**config.mk**
```make
export PLATFORM = ihp-sg13g2
export DESIGN_NAME = ysyx_210238_mtimer_flat
export DESIGN_NICKNAME = d
export VERILOG_FILES = /design/src/rtl/ysyx_210238_mtimer_if.sv /design/src/rtl/ysyx_210238_mtimer.sv /design/src/flat_wrapper.sv
export SDC_FILE = /design/constraint.sdc
export NUM_CORES = 1
export LEC_CHECK = 0
export BUFFER_PORTS_ARGS = -buffer_cell sg13g2_buf_2
export CAP_MARGIN = 20
export CORE_ASPECT_RATIO = 0.7
export CORE_UTILIZATION = 52
export DETAILED_ROUTE_END_ITERATION = 7
export GPL_ROUTABILITY_DRIVEN = 0
export HOLD_SLACK_MARGIN = 0.03
export MAX_ROUTING_LAYER = Metal4
export PLACE_DENSITY = 0.86
export SLEW_MARGIN = 40
export SYNTH_ARGS = -nofsm -noshare
export SYNTH_HDL_FRONTEND = slang
export SYNTH_SLANG_ARGS = --single-unit
```
**constraint.sdc**
```tcl
create_clock -name clk -period 2.9 [get_ports clk]
set_input_delay 0.725 -clock clk [delete_from_list [all_inputs] [get_ports clk]]
set_output_delay 0.725 -clock clk [all_outputs]
set_load 0.01 [all_outputs]
```
**src/rtl/ysyx_210238_mtimer_if.sv**
```systemverilog
// Single-outstanding valid/ready MMIO port between the core and the machine timer.
// The master issues one request and waits for its response before the next.
interface ysyx_210238_mtimer_if;
  logic        req_valid;
  logic        req_ready;
  logic [63:0] req_addr;
  logic        req_wen;
  logic [63:0] req_wdata;
  logic [7:0]  req_wstrb;
  logic        resp_valid;
  logic        resp_ready;
  logic [63:0] resp_rdata;
  logic        resp_err;

  modport master (
    output req_valid, req_addr, req_wen, req_wdata, req_wstrb, resp_ready,
    input  req_ready, resp_valid, resp_rdata, resp_err
  );

  modport slave (
    input  req_valid, req_addr, req_wen, req_wdata, req_wstrb, resp_ready,
    output req_ready, resp_valid, resp_rdata, resp_err
  );
endinterface

```
**src/rtl/ysyx_210238_mtimer.sv**
```systemverilog
// Machine timer: 64-bit mtime with prescaler, mtimecmp, and a registered level
// interrupt (mtime >= mtimecmp), accessed through a single-outstanding MMIO slave.
module ysyx_210238_mtimer #(
  parameter logic [63:0] BASE_ADDR = 64'h0000_0000_0200_0000,
  parameter int          TICK_DIV  = 1
) (
  input  logic                        clk,
  input  logic                        rst_n,
  ysyx_210238_mtimer_if.slave         bus,
  output logic                        o_timer_int
);

  localparam int              PW        = (TICK_DIV > 1) ? $clog2(TICK_DIV) : 1;
  localparam logic [PW-1:0]   PRESC_MAX = PW'(TICK_DIV - 1);
  localparam logic [63:0]     CMP_ADDR  = BASE_ADDR + 64'h4000;
  localparam logic [63:0]     TIME_ADDR = BASE_ADDR + 64'hBFF8;

  typedef enum logic {IDLE = 1'b0, RESP = 1'b1} state_t;

  state_t        state_reg, state_next;
  logic [PW-1:0] presc_reg, presc_next;
  logic [63:0]   mtime_reg, mtime_next, mtime_inc;
  logic [63:0]   mtimecmp_reg, mtimecmp_next;
  logic          timer_int_reg, timer_int_next;
  logic          resp_valid_reg, resp_valid_next;
  logic          resp_err_reg, resp_err_next;
  logic [63:0]   resp_rdata_reg, resp_rdata_next;
  logic          req_ready;
  logic          tick, acc, sel_cmp, sel_time, wr_cmp, wr_time;

  assign tick       = (presc_reg == PRESC_MAX);
  assign presc_next = tick ? '0 : presc_reg + PW'(1);
  assign mtime_inc  = mtime_reg + {63'd0, tick};

  assign sel_cmp  = (bus.req_addr == CMP_ADDR);
  assign sel_time = (bus.req_addr == TIME_ADDR);
  assign acc      = (state_reg == IDLE) && bus.req_valid;
  assign wr_cmp   = acc && bus.req_wen && sel_cmp;
  assign wr_time  = acc && bus.req_wen && sel_time;

  // Byte merge; for mtime the unwritten bytes carry this edge's increment.
  generate
    for (genvar gi = 0; gi < 8; gi++) begin : g_byte
      assign mtime_next[8*gi +: 8]    = (wr_time && bus.req_wstrb[gi]) ?
                                        bus.req_wdata[8*gi +: 8] : mtime_inc[8*gi +: 8];
      assign mtimecmp_next[8*gi +: 8] = (wr_cmp && bus.req_wstrb[gi]) ?
                                        bus.req_wdata[8*gi +: 8] : mtimecmp_reg[8*gi +: 8];
    end
  endgenerate

  assign timer_int_next = (mtime_next >= mtimecmp_next);

  always_comb begin
    state_next      = state_reg;
    resp_valid_next = resp_valid_reg;
    resp_err_next   = resp_err_reg;
    resp_rdata_next = resp_rdata_reg;
    req_ready       = 1'b0;
    case (state_reg)
      IDLE: begin
        req_ready = 1'b1;
        if (bus.req_valid) begin
          state_next      = RESP;
          resp_valid_next = 1'b1;
          resp_err_next   = !(sel_cmp || sel_time);
          // Reads see the pre-update register value.
          if (!bus.req_wen && sel_cmp)       resp_rdata_next = mtimecmp_reg;
          else if (!bus.req_wen && sel_time) resp_rdata_next = mtime_reg;
          else                               resp_rdata_next = 64'd0;
        end
      end
      RESP: begin
        if (bus.resp_ready) begin
          state_next      = IDLE;
          resp_valid_next = 1'b0;
          resp_err_next   = 1'b0;
          resp_rdata_next = 64'd0;
        end
      end
      default: state_next = IDLE;
    endcase
  end

  always_ff @(posedge clk or negedge rst_n) begin
    if (!rst_n) begin
      state_reg      <= IDLE;
      presc_reg      <= '0;
      mtime_reg      <= 64'd0;
      mtimecmp_reg   <= 64'hFFFF_FFFF_FFFF_FFFF;
      timer_int_reg  <= 1'b0;
      resp_valid_reg <= 1'b0;
      resp_err_reg   <= 1'b0;
      resp_rdata_reg <= 64'd0;
    end else begin
      state_reg      <= state_next;
      presc_reg      <= presc_next;
      mtime_reg      <= mtime_next;
      mtimecmp_reg   <= mtimecmp_next;
      timer_int_reg  <= timer_int_next;
      resp_valid_reg <= resp_valid_next;
      resp_err_reg   <= resp_err_next;
      resp_rdata_reg <= resp_rdata_next;
    end
  end

  assign bus.req_ready  = req_ready;
  assign bus.resp_valid = resp_valid_reg;
  assign bus.resp_err   = resp_err_reg;
  assign bus.resp_rdata = resp_rdata_reg;
  assign o_timer_int    = timer_int_reg;

endmodule

```
**src/flat_wrapper.sv**
```systemverilog
// flat-port wrapper written by rule: the top's interface ports become plain ports
module ysyx_210238_mtimer_flat 
#(
  parameter logic [63:0] BASE_ADDR = 64'h0000_0000_0200_0000,
  parameter int          TICK_DIV  = 1
)
  (clk, rst_n, o_timer_int, bus_req_valid, bus_req_addr, bus_req_wen, bus_req_wdata, bus_req_wstrb, bus_resp_ready, bus_req_ready, bus_resp_valid, bus_resp_rdata, bus_resp_err);
  ysyx_210238_mtimer_if bus_i ();
  input  logic clk;
  input  logic rst_n;
  output logic o_timer_int;
  input wire logic [$bits(bus_i.req_valid)-1:0] bus_req_valid;
  input wire logic [$bits(bus_i.req_addr)-1:0] bus_req_addr;
  input wire logic [$bits(bus_i.req_wen)-1:0] bus_req_wen;
  input wire logic [$bits(bus_i.req_wdata)-1:0] bus_req_wdata;
  input wire logic [$bits(bus_i.req_wstrb)-1:0] bus_req_wstrb;
  input wire logic [$bits(bus_i.resp_ready)-1:0] bus_resp_ready;
  output wire logic [$bits(bus_i.req_ready)-1:0] bus_req_ready;
  output wire logic [$bits(bus_i.resp_valid)-1:0] bus_resp_valid;
  output wire logic [$bits(bus_i.resp_rdata)-1:0] bus_resp_rdata;
  output wire logic [$bits(bus_i.resp_err)-1:0] bus_resp_err;
  assign bus_i.req_valid = bus_req_valid;
  assign bus_i.req_addr = bus_req_addr;
  assign bus_i.req_wen = bus_req_wen;
  assign bus_i.req_wdata = bus_req_wdata;
  assign bus_i.req_wstrb = bus_req_wstrb;
  assign bus_i.resp_ready = bus_resp_ready;
  assign bus_req_ready = bus_i.req_ready;
  assign bus_resp_valid = bus_i.resp_valid;
  assign bus_resp_rdata = bus_i.resp_rdata;
  assign bus_resp_err = bus_i.resp_err;
  ysyx_210238_mtimer #(.BASE_ADDR(BASE_ADDR), .TICK_DIV(TICK_DIV)) u_core (.clk(clk), .rst_n(rst_n), .bus(bus_i), .o_timer_int(o_timer_int));
endmodule
```
Word level (Yosys, flattened, before mapping). Index checks and enable logic that the tools add are counted.

Register bits after elaboration: 197. Logic and storage cells: 74.

Equal/unequal tests: 4. Reduce and logical (&&, ||, !) cells: 26. Bitwise logic cells: 2. Multiplexer cells: 31. Add/subtract/negate cells: 2. $lt $le $gt $ge: 1.

Operators by type and width (number): 64-bit 2-to-1 mux (4); 64-bit by 26-bit equality test with 1-bit output (second input constant) (2); 8-bit 2-to-1 mux (16); 64-bit case mux with 2 select lines (1); 64-bit by 1-bit adder with 64-bit output (1); 64-bit greater-or-equal comparator (1); 1-bit logical AND (22); 1-bit 2-to-1 mux (7); 1-bit case mux with 2 select lines (3); 2-bit != test (second input constant) (2); 1-bit zero test (2); 1-bit NOT (2); 2-bit AND reduction (1); 1-bit adder (second input constant) (1); 1-bit logical OR (1).

Logic depth before layout (Yosys ltp). Gate-level depths: netlist of run 1.

Depth after elaboration: 7. Depth in mapped cells: 20. Mapped depth without buffers: 15.

Least setup slack after synthesis of run 1. OpenSTA, ideal clock, no wires.

Path type: input to register. Start point: input bus_req_addr[45]. End point: register u_core.timer_int_reg, in the netlist u_core.o_timer_int. Stages on the path: 14. Setup time: 0.127 ns. Arrival: 2.886 ns. Setup slack: -0.112 ns. Path through: nor4_2 > nand4_1 > nor4_2 > nand4_1 > buf_4 > mux2_2 > xor2_1 > nor4_2 > nand4_1 > or4_1 > nor4_2 > a21o_1 > a21oi_2 > o21ai_1.

Longest elaborated chain between the ends: 5. Elaborated cells on any way between the ends: 37. Those cells by class: order compare (1); eq/ne (2); mux (16); reduce/logical (18).

Ends and longest elaborated chain: start, declared (RTL line flat_wrapper.sv:13) `input wire logic [$bits(bus_i.req_addr)-1:0] bus_req_addr;`; 64-bit by 26-bit equality test with 1-bit output, on equally long branches (RTL line ysyx_210238_mtimer.sv:36, ysyx_210238_mtimer.sv:35); 1-bit logical AND, on equally long branches (RTL line ysyx_210238_mtimer.sv:39, ysyx_210238_mtimer.sv:38); 1-bit logical AND, on equally long branches (RTL line ysyx_210238_mtimer.sv:44, ysyx_210238_mtimer.sv:46); 8-bit 2-to-1 mux, on equally long branches (RTL line ysyx_210238_mtimer.sv:44, ysyx_210238_mtimer.sv:46); 64-bit greater-or-equal comparator (*) (RTL line ysyx_210238_mtimer.sv:51) `assign timer_int_next = (mtime_next >= mtimecmp_next);`; named net u_core.timer_int_next (RTL line ysyx_210238_mtimer.sv:24) `logic timer_int_reg, timer_int_next;`; end signal, assigned (RTL line ysyx_210238_mtimer.sv:99) `timer_int_reg <= timer_int_next;`; end, declared (RTL line ysyx_210238_mtimer.sv:24).

The timed path passes the listed nets; every way through them passes the cells marked *. A chain may end at the register's enable or synchronous reset.

Final worst setup path of run 1.
Start point: input bus_req_addr[35]. End point: register u_core.timer_int_reg, in the netlist u_core.o_timer_int.

Longest elaborated chain between the ends: 5. Elaborated cells on any way between the ends: 37. Those cells by class: order compare (1); eq/ne (2); mux (16); reduce/logical (18).

Ends and longest elaborated chain: 64-bit by 26-bit equality test with 1-bit output (RTL line ysyx_210238_mtimer.sv:36) `assign sel_time = (bus.req_addr == TIME_ADDR);`; 1-bit logical AND (RTL line ysyx_210238_mtimer.sv:39) `assign wr_time = acc && bus.req_wen && sel_time;`; 1-bit logical AND (RTL line ysyx_210238_mtimer.sv:44) `assign mtime_next[8*gi +: 8] = (wr_time && bus.req_wstrb[gi]) ?`; 8-bit 2-to-1 mux (RTL line ysyx_210238_mtimer.sv:44); named net u_core.mtime_next[41] (RTL line ysyx_210238_mtimer.sv:22) `logic [63:0] mtime_reg, mtime_next, mtime_inc;`; 64-bit greater-or-equal comparator (RTL line ysyx_210238_mtimer.sv:51); named net u_core.timer_int_next (RTL line ysyx_210238_mtimer.sv:24).

The timed path passes the listed nets, and every way through them passes these cells.

==> impl_metrics.toml, run 1 <==
[pwr]
p_leak_nw = 1012
power.density_nw_per_um2 = 231.6
vdd_ir_drop_max_v = 0.004970
finalPower_mw = 6.334

[cts]
clock_tree.root_cell = "buf_8"
cts_tree = "built"
clk_latency_ns = 0.39
cts_sinks = 196
htreeDepth = 5
numCtsBuffers = 49
clockBufferDepth = 3
clk_pin_slew_ns = 0.03

[detailed_routing]
wl_microns = 58000
viasPerCell = 6.545
metal3_wirelength_microns = 25770
ant_nets = 0
vias = 12890
drtIter0Drc = 977
wl_metal2_microns = 28370
first_pass_iters = 5
drc = 0
wire_per_inst_microns = 29.44
wl_metal4_microns = 3865
dr.max_layer_used = "Metal4"

[place]
numPortBuffers = 208
dpl.cell_count = 1905
dpl.hpwl_microns = 45930

[layout]
stdcell_count = 1970
final_common_cell = "buf_1"
drive_above_1_share_pct = 18.48
diodes = 0
area_delta_synth_final_pct = 26.77
final_nets = 2109
final_cell_mix = "305 x buf_1, 241 x buf_2, 196 x dfrbpq_1"

[global_route]
gr-total-overflow = 0
grt_usage_pct = 17.93
grt_max_degree = 17
grt_pass1_vias = 12570
grt_first_pass_wirelength_microns = 87350
antenna_found_initial = 0

[synthesis]
ys_seq_area_share_pct = 44.52
ys_top_cells_by_area = "dfrbpq_1 45%, o21ai_1 6.2%, nand2_1 5.6%, a22oi_1 4.8%, mux2_1 4.5%"
synth_nets = 1584
ys_ff_latch = 196
ys.flop_type = "dfrbpq_1"
netlist_instances = 1443
yosysWarnings = 1
synth_top_area_share_pct = 44.52
syn-cell-area_sq_um = 21570
yosysTopAreaCell = "dfrbpq_1"
synth.distinct_cells = 35
syn_avg_cell_area_sq_um = 14.95

[sta]
hold_ws_ns = 0.2925
timing.fmax_ghz = 0.3407
fin_crit_ns = 2.935
slew_violations = 0
rsz0062_at_grt = "yes"
setup_slack_ns = -0.03510
drv_fanout = 1
hold_viol = 0
timing.slew.headroom_pct = 86.48
worst_pin_slew_ns = 0.3389
setup-violations-final = 1
skew_ns = 0.01680
fin_crit_sh_pct = 101.2

[worst_setup_path]
crit_type = "in -> reg"
arrival_ns = 3.19
endpoint_kind = "flip-flop"
critPathLaunchType = "input port"
critPathMaxFanout = 5
worst_r2r_path_depth = 19
cp.required_ns = 3.15

[floorplanning]
start_util_pct = 53.40
die-area_sq_um = 57190
die_x_microns = 278.4
rows = 44
ios = 209
die_height_microns = 205.4
well_tap_count = 0
design.core.area_sq_um = 40400

[min_path]
min_path_cells = 2
holdCritPathClass = "reg -> reg"

[outcome]
status = "finished, violations left"
violations = "fanout limit, setup timing"

[job]
maxCapViolCount = 0
==> critical path, stage by stage <==
cell and delay [ns]:
buf_2 0.06, nor4_2 0.16, nand4_1 0.24, nor4_2 0.19
buf_2 0.14, buf_1 0.14, nand3_1 0.10, buf_4 0.11
buf_1 0.07, mux2_1 0.17, buf_1 0.09, a22oi_1 0.13
nand2_1 0.13, nand4_1 0.10, a21oi_1 0.08, a221oi_1 0.21
o21ai_1 0.10, a21o_1 0.13, a21oi_2 0.06, o21ai_1 0.06
==> power breakdown <==
part	internal (mW)	switching (mW)	total (mW)
Sequential	3.57	0.00329	3.58
Clock	1.64	0.862	2.51
Combinational	0.0911	0.161	0.252
==> path summary, 6_finish.rpt <==
path | start | to | slack, ns
max in group asynchronous | rst_n | u_core.bus.resp_rdata[13] | 1.47
setup / recovery | bus_req_addr[35] | u_core.o_timer_int | -0.04
hold reg to reg | u_core.bus.resp_rdata[28] | u_core.bus.resp_rdata[28] | 0.29
setup reg to reg | u_core.mtime_reg[5] | u_core.o_timer_int | 0.08
min in group asynchronous | rst_n | u_core.mtime_reg[58] | 0.82
hold / removal | u_core.bus.resp_rdata[28] | u_core.bus.resp_rdata[28] | 0.29
==> kinds of logic (layout without fill, tap and decap cells) <==
group	count (synthesis)	after routing	share of synthesized area, %
simple gates	525	525	22.48
xor+xnor	70	70	4.711
compound gates	324	324	15.20
buf+inv	268	795	7.976
mux	60	60	5.107
flops	196	196	44.52
==> metal layers <==
metal | vias up | track usage (%)
Metal1 | 6202 | -
Metal2 | 5969 | 31.60
Metal3 | 723 | 20.81
Metal4 | 0 | 0.5994
Metal5 | - | -
==> Yosys cell counts (all sizes together) (11+ instances only) <==
| cell | n |
|---|---|
| nand2 | 167 |
| and3 | 11 |
| nor4 | 43 |
| nand4 | 41 |
| or2 | 22 |
| dfrbpq | 196 |
| o21ai | 147 |
| a21o | 19 |
| nor2b | 13 |
| nor3 | 27 |
| and4 | 16 |
| xor2 | 29 |
| a21oi | 45 |
| buf | 107 |
| and2 | 19 |
| a221oi | 17 |
| xnor2 | 41 |
| nand3 | 51 |
| mux2 | 60 |
| a22oi | 96 |
| nor2 | 83 |
| inv | 161 |
| or4 | 11 |
==> timing repair <==
item / 4_1_cts / 5_1_grt
endpoints found under the setup margin: 1 / 1
setup buffers: 3 / 9
gates resized for setup: 1 / 20
hold buffers: 0 / 0
pin swaps: 2 / 23
==> metrics by stage <==
step	util [%]	setup WS [ns]	setup TNS, ns	instance area, sq um
3_5_place_dp	63.32	-0.4426	-0.4426	25580
2_1_floorplan	-	0.002339	0	21570
3_3_place_gp	63.29	-0.3250	-0.3250	25560
5_1_grt	67.69	-0.1932	-0.1932	27340
6_report	67.69	-0.03510	-0.03510	27340
4_1_cts	67.19	0.001546	0	27140
==> final cells by class <==
type | instances | area (sq um)
fill | 1886 | 13050
multi-input combinational | 979 | 10350
sequential | 196 | 9602
timing repair buffer | 581 | 4990
clock buffer | 49 | 1504
inverter | 161 | 876.4
clock inverter | 4 | 21.77
Note: power is estimated with default switching activity, not from simulation.
==> inputs of run 2 (changes only) <==
--- a/config.mk
+++ b/config.mk
@@ -11,6 +11,7 @@
 export CORE_UTILIZATION = 52
 export DETAILED_ROUTE_END_ITERATION = 7
 export GPL_ROUTABILITY_DRIVEN = 0
+export GPL_TIMING_DRIVEN = 0
 export HOLD_SLACK_MARGIN = 0.03
 export MAX_ROUTING_LAYER = Metal4
 export PLACE_DENSITY = 0.86
==> run 2 against run 1 <==
Effect of this change:
- critical path type unchanged
- clock skew up 0.010 ns
- wire length up 2.6%
- sequential share of layout area up 0.62 points
- setup slack worse by 0.33 ns
- sequential cell count unchanged
- cell count down 4.8%
- the flow still finishes with violations (fanout limit, setup timing)
==> impl_metrics.toml, run 2 (synthesis results as in run 1) <==
[global_route]
grt_first_pass_wirelength_microns = 88300
gr-total-overflow = 0
antenna_found_initial = 0
grt_use_metal2_pct = 32.32
grt_max_degree = 17
grt_usage_pct = 18.39
use_metal4_pct = 0.9332
busiest_layer = "Metal2"
grt_pass1_vias = 12330
grt.metal3_usage_pct = 21.17

[pwr]
power.density_nw_per_um2 = 236.0
vdd_ir_drop_max_v = 0.005920
p_leak_nw = 1036

[worst_setup_path]
endpoint_kind = "flip-flop"
worst_r2r_path_depth = 23
reg2reg_to = "u_core.o_timer_int"
critPathLaunchType = "input port"
crit_type = "in -> reg"
critPathMaxFanout = 8
cp.required_ns = 3.13
arrival_ns = 3.50
r2r_setup_slack_ns = -0.24
timing.rr.start = "u_core.mtime_reg[0]"

[layout]
n_fill_cell = 1932
area_delta_synth_final_pct = 24.59
final_common_cell = "buf_2"
design_area_sq_um = 26870
final_cell_mix = "235 x buf_2, 215 x buf_1, 196 x dfrbpq_1"
drive_above_1_share_pct = 20.00
diodes = 0
stdcell_count = 1875
final_nets = 2014
finish.utilization_pct = 66.52

[place]
numPortBuffers = 202
dpl.cell_count = 1740
placed_area_sq_um = 24090
dpl.hpwl_microns = 45100

[job]
maxCapViolCount = 0

[floorplanning]
start_util_pct = 53.40
design.core.area_sq_um = 40400
die_height_microns = 205.4
rows = 44
ios = 209
die-area_sq_um = 57190
die_x_microns = 278.4
well_tap_count = 0

[detailed_routing]
first_pass_iters = 4
wl_metal4_microns = 4510
viasPerCell = 6.761
vias = 12680
wire_per_inst_microns = 31.73
drc = 0
wl_metal2_microns = 28920
drtIter0Drc = 955
metal3_wirelength_microns = 26070
ant_nets = 0
wl_microns = 59500

[min_path]
holdCritPathClass = "reg -> reg"
min_path_cells = 2
whs_endpoint = "u_core.bus.resp_rdata[28]"
min_from = "u_core.bus.resp_rdata[28]"

[sta]
skew_ns = 0.02697
slew_violations = 0
worst_pin_slew_ns = 0.5347
setup_slack_ns = -0.3671
timing.slew.headroom_pct = 78.68
fin_crit_ns = 3.267
setup-violations-final = 1
hold_viol = 0
timing.fmax_ghz = 0.3061
rsz0062_at_grt = "yes"
fin_crit_sh_pct = 112.7
setup_tns_ns = -0.3671
drv_fanout = 1

[cts]
cts_tree = "built"
numCtsBuffers = 49
clk_pin_slew_ns = 0.03
htreeDepth = 5
clk_latency_ns = 0.39
clockBufferDepth = 3
cts_sinks = 196
clock_tree.root_cell = "buf_8"

[outcome]
status = "finished, violations left"
violations = "fanout limit, setup timing"
run 2: cell count changes in the layout (fill, tap and decap cells not counted), moves of 3 or more:
cell     change
a21oi_1      -4
a21oi_2      +4
buf_1       -90
buf_16       +4
buf_2        -6
buf_4        -6
buf_8        +3
run 2: per-stage QoR:
stage               power [mW]  setup slack [ns]  hold WS, ns
floorplan                3.675          0.002339       0.2820
global placement         3.842            -1.095       0.2797
detailed placement       3.857            -1.346       0.2944
CTS                      6.337           -0.1878       0.3028
global route             6.479           -0.5205       0.3219
finish                   6.343           -0.3671       0.3018
run 2: critical path: stages:
cell      delay (ns)
buf_2           0.06
nor4_2          0.15
nand4_1         0.22
buf_2           0.14
nor4_2          0.15
buf_2           0.14
buf_8           0.09
buf_1           0.11
buf_1           0.10
and3_2          0.19
nor4_1          0.07
or4_1           0.26
xnor2_1         0.13
a221oi_1        0.10
buf_2           0.12
nand4_1         0.14
buf_4           0.13
nor4_2          0.16
a21o_1          0.17
a21oi_2         0.05
o21ai_1         0.10
run 2: worst max path at each step:
stage                startpoint                 end  slack (ns)  cells past startpoint
3_3_place_gp    bus_req_addr[8]  u_core.o_timer_int       -1.10                     16
5_1_grt         bus_req_addr[1]  u_core.o_timer_int       -0.52                     22
3_5_place_dp   bus_req_addr[22]  u_core.o_timer_int       -1.35                     21
6_report       bus_req_addr[36]  u_core.o_timer_int       -0.37                     21
2_1_floorplan  bus_req_addr[55]  u_core.o_timer_int       0.002                     14
4_1_cts           bus_req_valid  u_core.o_timer_int       -0.19                     25
run 2: cell type report:
| class | count | area [sq um] | area share [%] |
|---|---|---|---|
| clock buffers | 49 | 1504 | 5.597 |
| repair buffers | 383 | 3493 | 13.00 |
| multi-input cells | 979 | 10420 | 38.78 |
| flip-flops and latches | 196 | 9602 | 35.73 |
| clock inverters | 4 | 21.77 | 0.08102 |
| plain buffers | 103 | 954.4 | 3.551 |
| inverters | 161 | 876.4 | 3.261 |
run 2: timing repair:
| action | CTS | global route |
|---|---|---|
| endpoints found under the setup margin | 1 | 1 |
| gates resized for setup | 74 | 43 |
| setup buffers | 61 | 27 |
| pin swaps | 43 | 33 |
| hold buffers | 0 | 0 |
run 2: metal layers:
metal	part of all wire, %	vias up
Metal1	-	6009
Metal2	49	5975
Metal3	44	692
Metal4	7.6	0
Metal5	0	-
run 2: report_power, final:
group	switching (mW)	internal, mW	total [mW]
logic	0.171	0.0895	0.261
registers	0.00332	3.57	3.58
clock network	0.863	1.64	2.51
total	1.04	5.31	6.34
